File: src/rtl/fb_stream_reader.sv
// Read-side master for the video line/frame RAM: walks base..base+count-1 and re-times RAM data
// through a 2-entry skid FIFO onto a valid/ready stream. Define FB_STREAM_READER_LAST_EN to add m_last.
module fb_stream_reader #(
   parameter int ADDR_WIDTH = 8,
   parameter int DATA_WIDTH = 8
) (
   input  logic                  clk,
   input  logic                  rst_n,
   input  logic                  start,
   input  logic [ADDR_WIDTH-1:0] base,
   input  logic [ADDR_WIDTH:0]   count,
   output logic                  busy,
   output logic                  done,
   output logic [ADDR_WIDTH-1:0] raddr,
   input  logic [DATA_WIDTH-1:0] rdata,
   output logic                  m_valid,
   input  logic                  m_ready,
`ifdef FB_STREAM_READER_LAST_EN
   output logic                  m_last,
`endif
   output logic [DATA_WIDTH-1:0] m_data
);

   typedef enum logic [1:0] {
      ST_IDLE  = 2'd0,
      ST_RUN   = 2'd1,
      ST_DRAIN = 2'd2
   } state_t;

   localparam logic [ADDR_WIDTH-1:0] ADDR_ONE = {{(ADDR_WIDTH-1){1'b0}}, 1'b1};
   localparam logic [ADDR_WIDTH:0]   CNT_ONE  = {{ADDR_WIDTH{1'b0}}, 1'b1};
   localparam logic [ADDR_WIDTH:0]   CNT_ZERO = {(ADDR_WIDTH+1){1'b0}};

   state_t                  state_r, state_s;
   logic                    busy_r, done_r;
   logic                    accept_s, issue_s, done_s;
   logic [ADDR_WIDTH-1:0]   addr_r, raddr_r;
   logic [ADDR_WIDTH:0]     remain_r;
   logic                    inflight_r;
   logic [1:0]              occ_r, occ_next_s;
   logic [2:0]              level_s;
   logic                    pop_s;
   logic [DATA_WIDTH-1:0]   head_r, tail_r;

   assign m_valid    = (occ_r != 2'd0);
   assign m_data     = head_r;
   assign busy       = busy_r;
   assign done       = done_r;
   assign pop_s      = m_valid & m_ready;
   // Words held or owed to the FIFO once this cycle's pop has left; a read may issue only below 2.
   assign level_s    = {1'b0, occ_r} + {2'b00, inflight_r} - {2'b00, pop_s};
   assign occ_next_s = occ_r + {1'b0, inflight_r} - {1'b0, pop_s};
   assign raddr      = issue_s ? addr_r : raddr_r;

   // Next-state, read-issue and completion decode
   always_comb begin
      state_s  = state_r;
      accept_s = 1'b0;
      issue_s  = 1'b0;
      done_s   = 1'b0;
      case (state_r)
         ST_IDLE: begin
            if (start) begin
               if (count != CNT_ZERO) begin
                  accept_s = 1'b1;
                  state_s  = ST_RUN;
               end else begin
                  done_s = 1'b1;
               end
            end else begin
               state_s = ST_IDLE;
            end
         end
         ST_RUN: begin
            if (level_s < 3'd2) begin
               issue_s = 1'b1;
               if (remain_r == CNT_ONE) begin
                  state_s = ST_DRAIN;
               end else begin
                  state_s = ST_RUN;
               end
            end else begin
               state_s = ST_RUN;
            end
         end
         ST_DRAIN: begin
            if (occ_next_s == 2'd0) begin
               state_s = ST_IDLE;
               done_s  = 1'b1;
            end else begin
               state_s = ST_DRAIN;
            end
         end
         default: begin
            state_s = ST_IDLE;
         end
      endcase
   end

   // FSM state and registered status outputs
   always_ff @(posedge clk or negedge rst_n) begin
      if (!rst_n) begin
         state_r <= ST_IDLE;
         busy_r  <= 1'b0;
         done_r  <= 1'b0;
      end else begin
         state_r <= state_s;
         busy_r  <= (state_s != ST_IDLE);
         done_r  <= done_s;
      end
   end

   // Command address/count tracking and in-flight read flag
   always_ff @(posedge clk or negedge rst_n) begin
      if (!rst_n) begin
         addr_r     <= {ADDR_WIDTH{1'b0}};
         raddr_r    <= {ADDR_WIDTH{1'b0}};
         remain_r   <= CNT_ZERO;
         inflight_r <= 1'b0;
      end else begin
         inflight_r <= issue_s;
         if (accept_s) begin
            addr_r   <= base;
            remain_r <= count;
         end else if (issue_s) begin
            raddr_r  <= addr_r;
            addr_r   <= addr_r + ADDR_ONE;
            remain_r <= remain_r - CNT_ONE;
         end else begin
            addr_r   <= addr_r;
            remain_r <= remain_r;
         end
      end
   end

   // Two-entry skid FIFO: head_r drives the stream, tail_r absorbs one word of backpressure
   always_ff @(posedge clk or negedge rst_n) begin
      if (!rst_n) begin
         occ_r  <= 2'd0;
         head_r <= {DATA_WIDTH{1'b0}};
         tail_r <= {DATA_WIDTH{1'b0}};
      end else begin
         occ_r <= occ_next_s;
         case ({inflight_r, pop_s})
            2'b10: begin
               if (occ_r == 2'd0) begin
                  head_r <= rdata;
               end else begin
                  tail_r <= rdata;
               end
            end
            2'b01: begin
               head_r <= tail_r;
            end
            2'b11: begin
               if (occ_r == 2'd1) begin
                  head_r <= rdata;
               end else begin
                  head_r <= tail_r;
                  tail_r <= rdata;
               end
            end
            default: begin
               head_r <= head_r;
            end
         endcase
      end
   end

`ifdef FB_STREAM_READER_LAST_EN
   logic inflight_last_r, head_last_r, tail_last_r;

   assign m_last = head_last_r & m_valid;

   // Final-word flag travels with its read and FIFO entry
   always_ff @(posedge clk or negedge rst_n) begin
      if (!rst_n) begin
         inflight_last_r <= 1'b0;
         head_last_r     <= 1'b0;
         tail_last_r     <= 1'b0;
      end else begin
         inflight_last_r <= issue_s && (remain_r == CNT_ONE);
         case ({inflight_r, pop_s})
            2'b10: begin
               if (occ_r == 2'd0) begin
                  head_last_r <= inflight_last_r;
               end else begin
                  tail_last_r <= inflight_last_r;
               end
            end
            2'b01: begin
               head_last_r <= tail_last_r;
            end
            2'b11: begin
               if (occ_r == 2'd1) begin
                  head_last_r <= inflight_last_r;
               end else begin
                  head_last_r <= tail_last_r;
                  tail_last_r <= inflight_last_r;
               end
            end
            default: begin
               head_last_r <= head_last_r;
            end
         endcase
      end
   end
`endif

endmodule

File: config.mk
export PLATFORM = ihp-sg13g2
export DESIGN_NAME = fb_stream_reader
export DESIGN_NICKNAME = d
export VERILOG_FILES = /design/src/rtl/fb_stream_reader.sv
export SDC_FILE = /design/constraint.sdc
export NUM_CORES = 1
export LEC_CHECK = 0
export ABC_AREA = 1
export ABC_CLOCK_PERIOD_IN_PS = 1300
export BUFFER_PORTS_ARGS = -buffer_cell sg13g2_buf_2
export CAP_MARGIN = 40
export CORE_UTILIZATION = 56
export DETAILED_ROUTE_END_ITERATION = 7
export PLACE_DENSITY = 0.79
export SYNTH_ARGS = -nofsm -noshare
export SYNTH_HDL_FRONTEND = slang
export SYNTH_SLANG_ARGS = --single-unit
File: constraint.sdc
create_clock -name clk -period 1.3 [get_ports clk]
set_clock_uncertainty 0.05 [all_clocks]
set_input_delay 0.26 -clock clk [delete_from_list [all_inputs] [get_ports clk]]
set_output_delay 0.26 -clock clk [all_outputs]
set_load 0.1 [all_outputs]
==> metrics, run 1 <==
status complete, but fails checks; violated checks setup timing; first-pass GRT wire length 14200 um; crit path buf inv count 5; core region area 0.00776 mm^2; Finished Layout Cells 416; drt via density 5.67; critical path cell sequence inv_4, nand3_1, nand2_2, nand3_1, buf_8, buf_16, o21ai_1, buf_2, buf_16; CP startpoint kind flip-flop; Final Setup Violations 22; Fin Setup TNS -2630 ps; clk sink count 48; synth top area cells dfrbpq_1 52%, nand2_1 11%, o21ai_1 8.4%, nand3_1 6.8%, inv_1 4.0%; worst-path fanout max 7; family with the most delay on the worst path buffers and inverters; CP max-delay cell dfrbpq_2; compound-gate portion of the synthesized area 11.3%; port buffer count 47; Clock transition at path regs 50 ps; via count 2360; Mapped Nets 330; Final min period 1600 ps; total grt overflow 0; Slew Viols, Final 0; CTS Hold Buffers Added 0; hold violation count in the final report 0; Worst Path Required 990 ps; Initial Util 58.3%; max frequency 0.624 GHz; slowest stage delay, CP 200 ps; DIE AREA 0.0156 mm^2; mux cell area share after synthesis 0.802%; vias in the first global route 2403; Netlist cell types 25; commonest non-fill, non-tap cells in the layout 63 x nand2_1, 49 x buf_2, 47 x dfrbpq_1, 47 x buf_1, 42 x o21ai_1; GP Congestion 0.501; Top Ports 48; largest net degree at the start of global routing 9; Layout Utilization 76.5%; num rows 23; critical path endpoint category output port; Total Routing Usage GR 8.03%; Syn-to-layout area delta 31.2%; Final nets 440; Antenna diodes 0; initial drt markers 105; Skew-Pair Late Insertion Delay 230 ps; Post-Syn Area 0.00453 mm^2; Rel. slew slack 90.6%; xor-xnor portion of the synthesized cell area 1.92%; top cell type's share of synthesized area 52.0%; class of the worst hold path in2reg; simple-gate share of the synthesized area 26.6%; TAP cells 0; Setup CP Type reg2out; commonest non-fill, non-tap cell in the layout nand2_1; synth warn 1; die height 125 um; DRT Pass-1 Iters 4; placed cell count 391; Worst Path Arrival 1290 ps; CTS tree done; largest family of logic cells by synthesized area simple AND/OR/NAND/NOR gates; Post-Syn Area per Cell 15.0 um^2; max_cap viols 0; CTS buffer count 9; initial antenna violation count 0; # DRC 0; measured slew at the worst slew-check pin 236 ps; max-fanout violation count 0; Root Buffer buf_4; setup ws final -302 ps; Clock Path Buffers 2; RSZ-0062 raised after global routing yes; Yosys top cell by area dfrbpq_1; H-tree Lvls 3; share of cells above drive strength 1 26.0%; post-synthesis sequential area ratio 52.0%; WL final 8910 um; die width 125 um; Post-Syn Instances 301; DRT antenna net count 0; fin crit share 123%; post-synthesis register bit count 48; Wirelength per Cell 21.4 um; worst hold margin 166 ps; DPL Wire Length 6740 um
[flip-flops by register name, indices dropped and copies added, names as in the netlist]
name        flops
state_r         2
addr_r          8
m_data          8
remain_r        9
inflight_r      1
occ_r           2
tail_r          8
raddr_r         8
done            1
busy            1
[path summary, 6_finish.rpt]
path	from	end	slack, ps	cells past startpoint
max	occ_r[0]$_DFF_PN0_	raddr[7]	-300	9
min	rdata[7]	tail_r[7]$_DFFE_PN0P_	170	3
max reg2reg	occ_r[0]$_DFF_PN0_	addr_r[1]$_DFFE_PN0P_	-40	12
min reg2reg	m_data[7]$_DFFE_PN0P_	m_data[7]$_DFFE_PN0P_	250	2
max in group asynchronous	rst_n	tail_r[1]$_DFFE_PN0P_	590	3
min in group asynchronous	rst_n	remain_r[2]$_DFFE_PN0P_	190	1
[stage by stage]
step | area (um^2) | setup WS (ps)
final | 5940 | -302
after global routing | 5940 | -423
after CTS | 5830 | -262
after detailed placement | 5590 | -154
after global placement | 5590 | -107
after floorplan | 4550 | -445
[Yosys cell counts]
master,count
buf_8,3
buf_4,1
nor2b_1,4
inv_4,2
nand2b_1,2
mux2_1,2
buf_2,2
nand2_2,13
a21oi_1,10
nand4_1,3
nor3_2,1
inv_1,33
o21ai_1,42
xnor2_1,6
a21oi_2,1
dfrbpq_1,48
inv_2,3
or2_1,1
nor3_1,3
nand2_1,70
buf_1,1
a21o_1,2
nor2_1,13
nor2b_2,1
nand3_1,34
[logic make-up (layout without fill, tap and decap cells)]
family	after synthesis	after routing
buffers and inverters	45	160
AOI/OAI and AO/OA	55	55
and+or+nand+nor	145	145
DFF	48	48
xor gates and xnor gates	6	6
muxes	2	2
[worst reg2reg max path, stage delays in order (launching register included)]
cell and delay (ps):
dfrbpq_2 200, inv_4 30, nand3_1 150, nand2_2 70, nand3_1 120, buf_8 130, buf_2 90, buf_8 80
nand2_2 50, inv_4 60, buf_2 90, nand2_2 30, nand3_1 70
[per-layer routing]
layer	GRT usage (%)	routed length [um]	vias to the layer above
Metal3	11.4	3540	71
Metal4	0.0613	248	0
Metal5	0	0	-
Metal2	22.1	5120	1047
Metal1	-	-	1242
[final cells by class]
cell class / count / area, um^2
Multi-Input combinational cell: 208 / 1870
Sequential cell: 48 / 2350
Clock buffer: 16 / 181
Fill cell: 321 / 1830
Timing Repair Buffer: 106 / 1300
Inverter: 38 / 225
[repair_timing]
item                                    4_1_cts  5_1_grt
endpoints found under the setup margin        8       23
gates cloned                                  0        0
pin swaps                                     2        2
setup buffers                                 4        5
gates resized for setup                       6        8
Power of run 1 is not shown: default switching activity piles up to over one toggle a cycle in this logic, so the estimate is an artifact.
==> run 2: changes to the inputs <==
- ABC_AREA: 1 -> unset
- CORE_UTILIZATION: 56 -> 55
- PLACE_DENSITY: 0.79 -> 0.81
==> run 2 against run 1 <==
  * Final area fell by 1.2%
  * Critical path depth fell by 1
  * Core utilization fell by 0.48 points
  * Wire length fell by 0.66%
  * Cell count fell by 7.7%
  * Area after synthesis fell by 3.5%
  * Via count fell by 1.4%
  * The run still ends with setup timing unresolved
  * Clock-buffer cell count did not move
  * Highest routed layer unchanged
==> metrics, run 2 <==
die height 124 um (-0.62%); Worst Path Arrival 1370 ps (+80 ps); # DRC 0 (unchanged); FILL cells 310 (-3.4%); die width 124 um (-0.62%); first-pass GRT wire length 14300 um (+0.71%); Skew-Pair Late Insertion Delay 230 ps (about the same); Final nets 408 (-7.3%); worst-path fanout max 6 (-1); Top Ports 48 (unchanged); DIE AREA 0.0154 mm^2 (-1.2%); Logic pwr share 52.4%; number of flip-flops in the largest register 9 (unchanged); Fin Setup TNS -4260 ps (-1630 ps); DRT Pass-1 Iters 4 (unchanged); core region area 0.00772 mm^2 (-0.54%); top_reg_cell synth dfrbpq_1; H-tree Lvls 3 (unchanged); max_cap viols 0 (unchanged); critical path cell sequence buf_1, o21ai_1, nand3_1, buf_4, buf_8, o21ai_1, buf_2, buf_16; fin crit share 130% (+6.3 points); violated checks setup timing; Wirelength per Cell 23.0 um (+7.6%); Largest Register remain_r; Syn-to-layout area delta 34.4%; WL final 8850 um (-0.66%); Peak VDD IR 14.4 mV; setup ws final -384 ps (-81.6 ps); Initial Util 56.6% (-1.7 points); Setup WS pre-CTS -213 ps (-58.4 ps); Setup CP Type reg2out; Root Buffer buf_4; GP Congestion 0.486 (-2.9%); total power 7.85 mW; via count 2327 (-1.4%); Netlist cell types 26 (+4.0%); TAP cells 0 (unchanged); share of cells above drive strength 1 24.0% (-2.0 points); drt via density 6.06 (+6.8%); slowest stage delay, CP 200 ps (about the same); CTS Hold Buffers Added 0 (unchanged); commonest non-fill, non-tap cells in the layout 53 x buf_1, 52 x buf_2, 47 x dfrbpq_1; Clock Path Buffers 2 (unchanged); count leader, synth dfrbpq_1; Multi-input gate area 0.00183 mm^2 (-2.2%); measured slew at the worst slew-check pin 273 ps (+36.9 ps); port buffer count 47 (unchanged); critical path endpoint category output port; Post-Syn Area 0.00437 mm^2 (-3.5%); RSZ-0062 raised after global routing yes; num rows 23 (unchanged); Seq. cell area 0.00235 mm^2 (unchanged); Clock power frac 8.2%; vias in the first global route 2275 (-5.3%); PD cells 1340 mW/mm^2; status complete, but fails checks; Internal 5.01 mW; DPL Wire Length 6790 um (+0.69%); Reg power frac 39.4%; Final Setup Violations 24 (+9.1%); top cell type's share of synthesized area 53.8% (+1.9 points); Final min period 1680 ps (+81.6 ps); Slew Viols, Final 0 (unchanged); hold violation count in the final report 0 (unchanged); largest net degree at the start of global routing 9 (unchanged); initial drt markers 249 (+140%); Antenna diodes 0 (unchanged); synth top area cells dfrbpq_1 54%, o21ai_1 8.1%, mux2_1 4.6%, nand2_1 4.3%, a21oi_1 3.3%; commonest non-fill, non-tap cell in the layout buf_1; post-synthesis register bit count 48 (unchanged); max-fanout violation count 0 (unchanged); CP startpoint kind flip-flop; Post-Syn Area per Cell 16.5 um^2 (+10%); clk sink count 48 (unchanged); DRT antenna net count 0 (unchanged); Worst Path Required 990 ps (about the same); post-synthesis sequential area ratio 53.8% (+1.9 points); Total Routing Usage GR 8.20% (+0.16 points); switching share of power 36.1%; CP max-delay cell dfrbpq_2; CTS tree done; max frequency 0.594 GHz (-4.8%); Mapped Nets 293 (-11%); initial antenna violation count 0 (unchanged); Clock transition at path regs 50 ps (about the same); Post-Syn Instances 264 (-12%); total grt overflow 0 (unchanged); switching pwr 2.84 mW; synth warn 1 (unchanged); class of the worst hold path in2reg; Yosys top cell by area dfrbpq_1; CP most frequent cell o21ai_1; CTS buffer count 9 (unchanged); Rel. slew slack 89.1% (-1.5 points); Post-synth top cells 48 x dfrbpq_1, 39 x o21ai_1, 26 x nand2_1; P_leak 169 nW
run 2: power groups by stage:
stage	clock (mW)	sequential [mW]	combinational (mW)
detailed placement	0	3.11	3.86
global route	0.724	3.14	4.39
finish	0.645	3.10	4.11
CTS	0.662	3.10	4.11
floorplan	0	3.37	2.01
global placement	0	3.09	3.77
run 2: kinds of logic (layout without fill, tap and decap cells):
kind of cell / count (synthesis) / in the layout / synth area share (%)
simple gates: 91 / 91 / 17.9
flops: 48 / 48 / 53.8
buf+inv: 33 / 153 / 4.86
compound gates: 78 / 78 / 17.8
mux: 11 / 11 / 4.57
xor+xnor: 3 / 3 / 0.997
run 2: final timing paths:
check / start / end / slack [ps] / cells after the start
max: inflight_r$_DFF_PN0_ / raddr[2] / -380 / 8
min reg2reg: m_data[1]$_DFFE_PN0P_ / m_data[1]$_DFFE_PN0P_ / 260 / 2
min: base[0] / addr_r[0]$_DFFE_PN0P_ / 160 / 3
max reg2reg: inflight_r$_DFF_PN0_ / remain_r[1]$_DFFE_PN0P_ / -140 / 10
min in group asynchronous: rst_n / raddr_r[4]$_DFFE_PN0N_ / 230 / 1
max in group asynchronous: rst_n / tail_r[5]$_DFFE_PN0P_ / 600 / 3
run 2: metrics by stage:
step                      area [um^2]  util [%]  cells  hold WS (ps)
after floorplan                  4400         -    264           216
after global placement           5560      72.0    361           242
after detailed placement         5560      72.0    361           243
after CTS                        5900      76.5    390           149
after global routing             5870      76.0    384           141
final                            5870      76.0    384           160
run 2: repair_timing:
item	in CTS	in global routing
setup endpoints to repair	13	30
gates resized for setup	14	3
setup buffers	13	3
pin swaps	7	6
run 2: layout make-up:
type	count	share of cell area (%)
repair buffers	117	23.7
inverters	20	1.89
multi-input cells	183	31.2
flip-flops and latches	48	40.1
clock buffers	16	3.09
run 2: worst max-delay path, delay by kind of cell (launching register included):
family                 cells  cell delay (ps)
buffers and inverters      5              500
flip-flops                 1              200
AND/OR/NAND/NOR            1              190
AO/OA/AOI/OAI              2              260
run 2: routing by layer:
metal,vias up,wire length [um],GRT usage (%)
Metal4,0,481,0.183
Metal3,85,3600,11.4
Metal5,-,0,0
Metal2,1041,4770,22.7
Metal1,1201,-,-
No activity file was read; power rests on OpenSTA's default activity.
==> run 3: changes to the inputs <==
- ABC_AREA: unset -> 1
- CORE_MARGIN: unset -> 24
- CORE_UTILIZATION: 55 -> 40
- PLACE_DENSITY: 0.81 -> unset
==> run 3 against run 2 <==
  * The flow still finishes with violations (setup timing)
  * Final area is 3.7% higher
  * Wire length decreased by 1.5%
  * Maximum frequency up 4.8%
  * Core utilization decreased by 20 points
  * Via count fell by 1.9%
==> metrics, run 3 (synthesis results as in run 1) <==
CTS buffer count 9 (unchanged); core region area 0.0108 mm^2 (+40%); initial antenna violation count 0 (unchanged); share of cells above drive strength 1 28.8% (+4.9 points); WL Metal3 3950 um (+9.8%); DRT Pass-1 Iters 5 (+1); class of the worst hold path in2reg; Metal2 Wirelength 4590 um (-3.8%); clk sink count 48 (unchanged); H-tree Lvls 3 (unchanged); commonest non-fill, non-tap cell in the layout nand2_1; WL Metal4 178 um (-63%); slowest stage delay, CP 200 ps (about the same); fin crit share 124% (-6.0 points); RSZ-0062 raised after global routing yes; critical path cell sequence inv_4, nand3_1, nand2_2, nand3_1, buf_8, buf_16, o21ai_1, buf_2, buf_16; crit path buf inv count 5 (unchanged); Initial Util 41.8% (-15 points); worst-path fanout max 8 (+2); measured slew at the worst slew-check pin 216 ps (-57.1 ps); Wirelength per Cell 20.8 um (-9.9%); CP max-delay cell dfrbpq_2; reg2reg setup slack 0 ps (+140 ps); via count 2283 (-1.9%); Antenna diodes 0 (unchanged); DIE AREA 0.0238 mm^2 (+55%); Rel. slew slack 91.4% (+2.3 points); commonest non-fill, non-tap cells in the layout 60 x nand2_1, 52 x buf_2, 47 x dfrbpq_1; drt via density 5.44 (-10%); total grt overflow 0 (unchanged); WL final 8720 um (-1.5%); Final min period 1610 ps (-77.4 ps); Total Routing Usage GR 5.03% (-3.2 points); initial drt markers 110 (-56%); Clock Path Buffers 2 (unchanged); max-fanout violation count 0 (unchanged); Final Setup Violations 8 (-67%); family with the most delay on the worst path buffers and inverters; die height 154 um (+24%); largest net degree at the start of global routing 9 (unchanged); DRT antenna net count 0 (unchanged); CTS tree done; violated checks setup timing; Root Buffer buf_4; Skew-Pair Late Insertion Delay 240 ps (about the same); DPL Wire Length 6710 um (-1.1%); first-pass GRT wire length 13600 um (-5.0%); num rows 27 (+17%); status complete, but fails checks; max frequency 0.622 GHz (+4.8%); Worst Path Required 990 ps (about the same); Setup WS pre-CTS -177 ps (+36.3 ps); max_cap viols 0 (unchanged); Layout Utilization 56.2% (-20 points); Slew Viols, Final 0 (unchanged); TAP cells 0 (unchanged); Largest Register remain_r; setup ws final -306 ps (+77.4 ps); CP startpoint kind flip-flop; hold violation count in the final report 0 (unchanged); Final nets 444 (+8.8%); GP Congestion 0.508 (+4.5%); number of flip-flops in the largest register 9 (unchanged); # DRC 0 (unchanged); vias in the first global route 2338 (+2.8%); Syn-to-layout area delta 34.4% (about the same); Setup CP Type reg2out; Top Ports 48 (unchanged); die width 154 um (+24%); Worst Path Arrival 1300 ps (-70 ps); critical path endpoint category output port; port buffer count 47 (unchanged); Clock transition at path regs 50 ps (about the same)
==> run 3: cell types whose count changed in the layout (fill, tap and decap cells not counted), moves of 4 or more <==
cell,previous run,this run
a21o_1,6,1
a21oi_1,16,10
a221oi_1,4,0
a22oi_1,12,0
buf_1,53,44
inv_1,19,32
mux2_1,10,1
nand2_1,22,60
nand2_2,4,23
nand2b_1,10,2
nand3_1,12,34
nor2_1,19,11
==> run 3: worst paths after layout <==
check | startpoint | end | cells after the start
min in group asynchronous | rst_n | remain_r[5]$_DFFE_PN0P_ | 1
min | rdata[3] | tail_r[3]$_DFFE_PN0P_ | 3
max | occ_r[0]$_DFF_PN0_ | raddr[3] | 9
min reg2reg | raddr_r[5]$_DFFE_PN0N_ | raddr_r[5]$_DFFE_PN0N_ | 2
max in group asynchronous | rst_n | tail_r[4]$_DFFE_PN0P_ | 3
max reg2reg | occ_r[0]$_DFF_PN0_ | remain_r[6]$_DFFE_PN0P_ | 12
==> run 3: layer usage <==
layer   global-route usage [%]  part of all wire [%]
Metal2                    12.1                    53
Metal3                    8.31                    45
Metal4                  0.0764                   2.0
Metal5                       0                     0
==> run 3: timing repair <==
action / 4_1_cts / 5_1_grt
resized for setup: 6 / 25
setup endpoints to repair: 10 / 26
setup buffers: 3 / 10
pin swaps: 3 / 4
hold buffers: 0 / 0
==> run 3: layout make-up <==
class / instances / area, um^2
Multi-Input combinational cell: 208 / 1900
Sequential cell: 48 / 2350
Timing Repair Buffer: 110 / 1430
Inverter: 38 / 225
Fill cell: 611 / 4740
Clock buffer: 16 / 181
==> run 3: tightest hold or removal path, stage by stage <==
cell	delay [ps]
buf_2	60
inv_1	40
o21ai_1	60
==> run 3: through the flow <==
step / std cells / TNS, ps / instance area [um^2] / hold slack [ps]
global route: 420 / -4470 / 6080 / 152
global placement: 393 / -1730 / 5640 / 234
CTS: 413 / -2360 / 5880 / 147
detailed placement: 394 / -2250 / 5640 / 236
floorplan: 301 / -2650 / 4550 / 220
finish: 420 / -2350 / 6080 / 165
Power of run 3 is left out for the same reason.
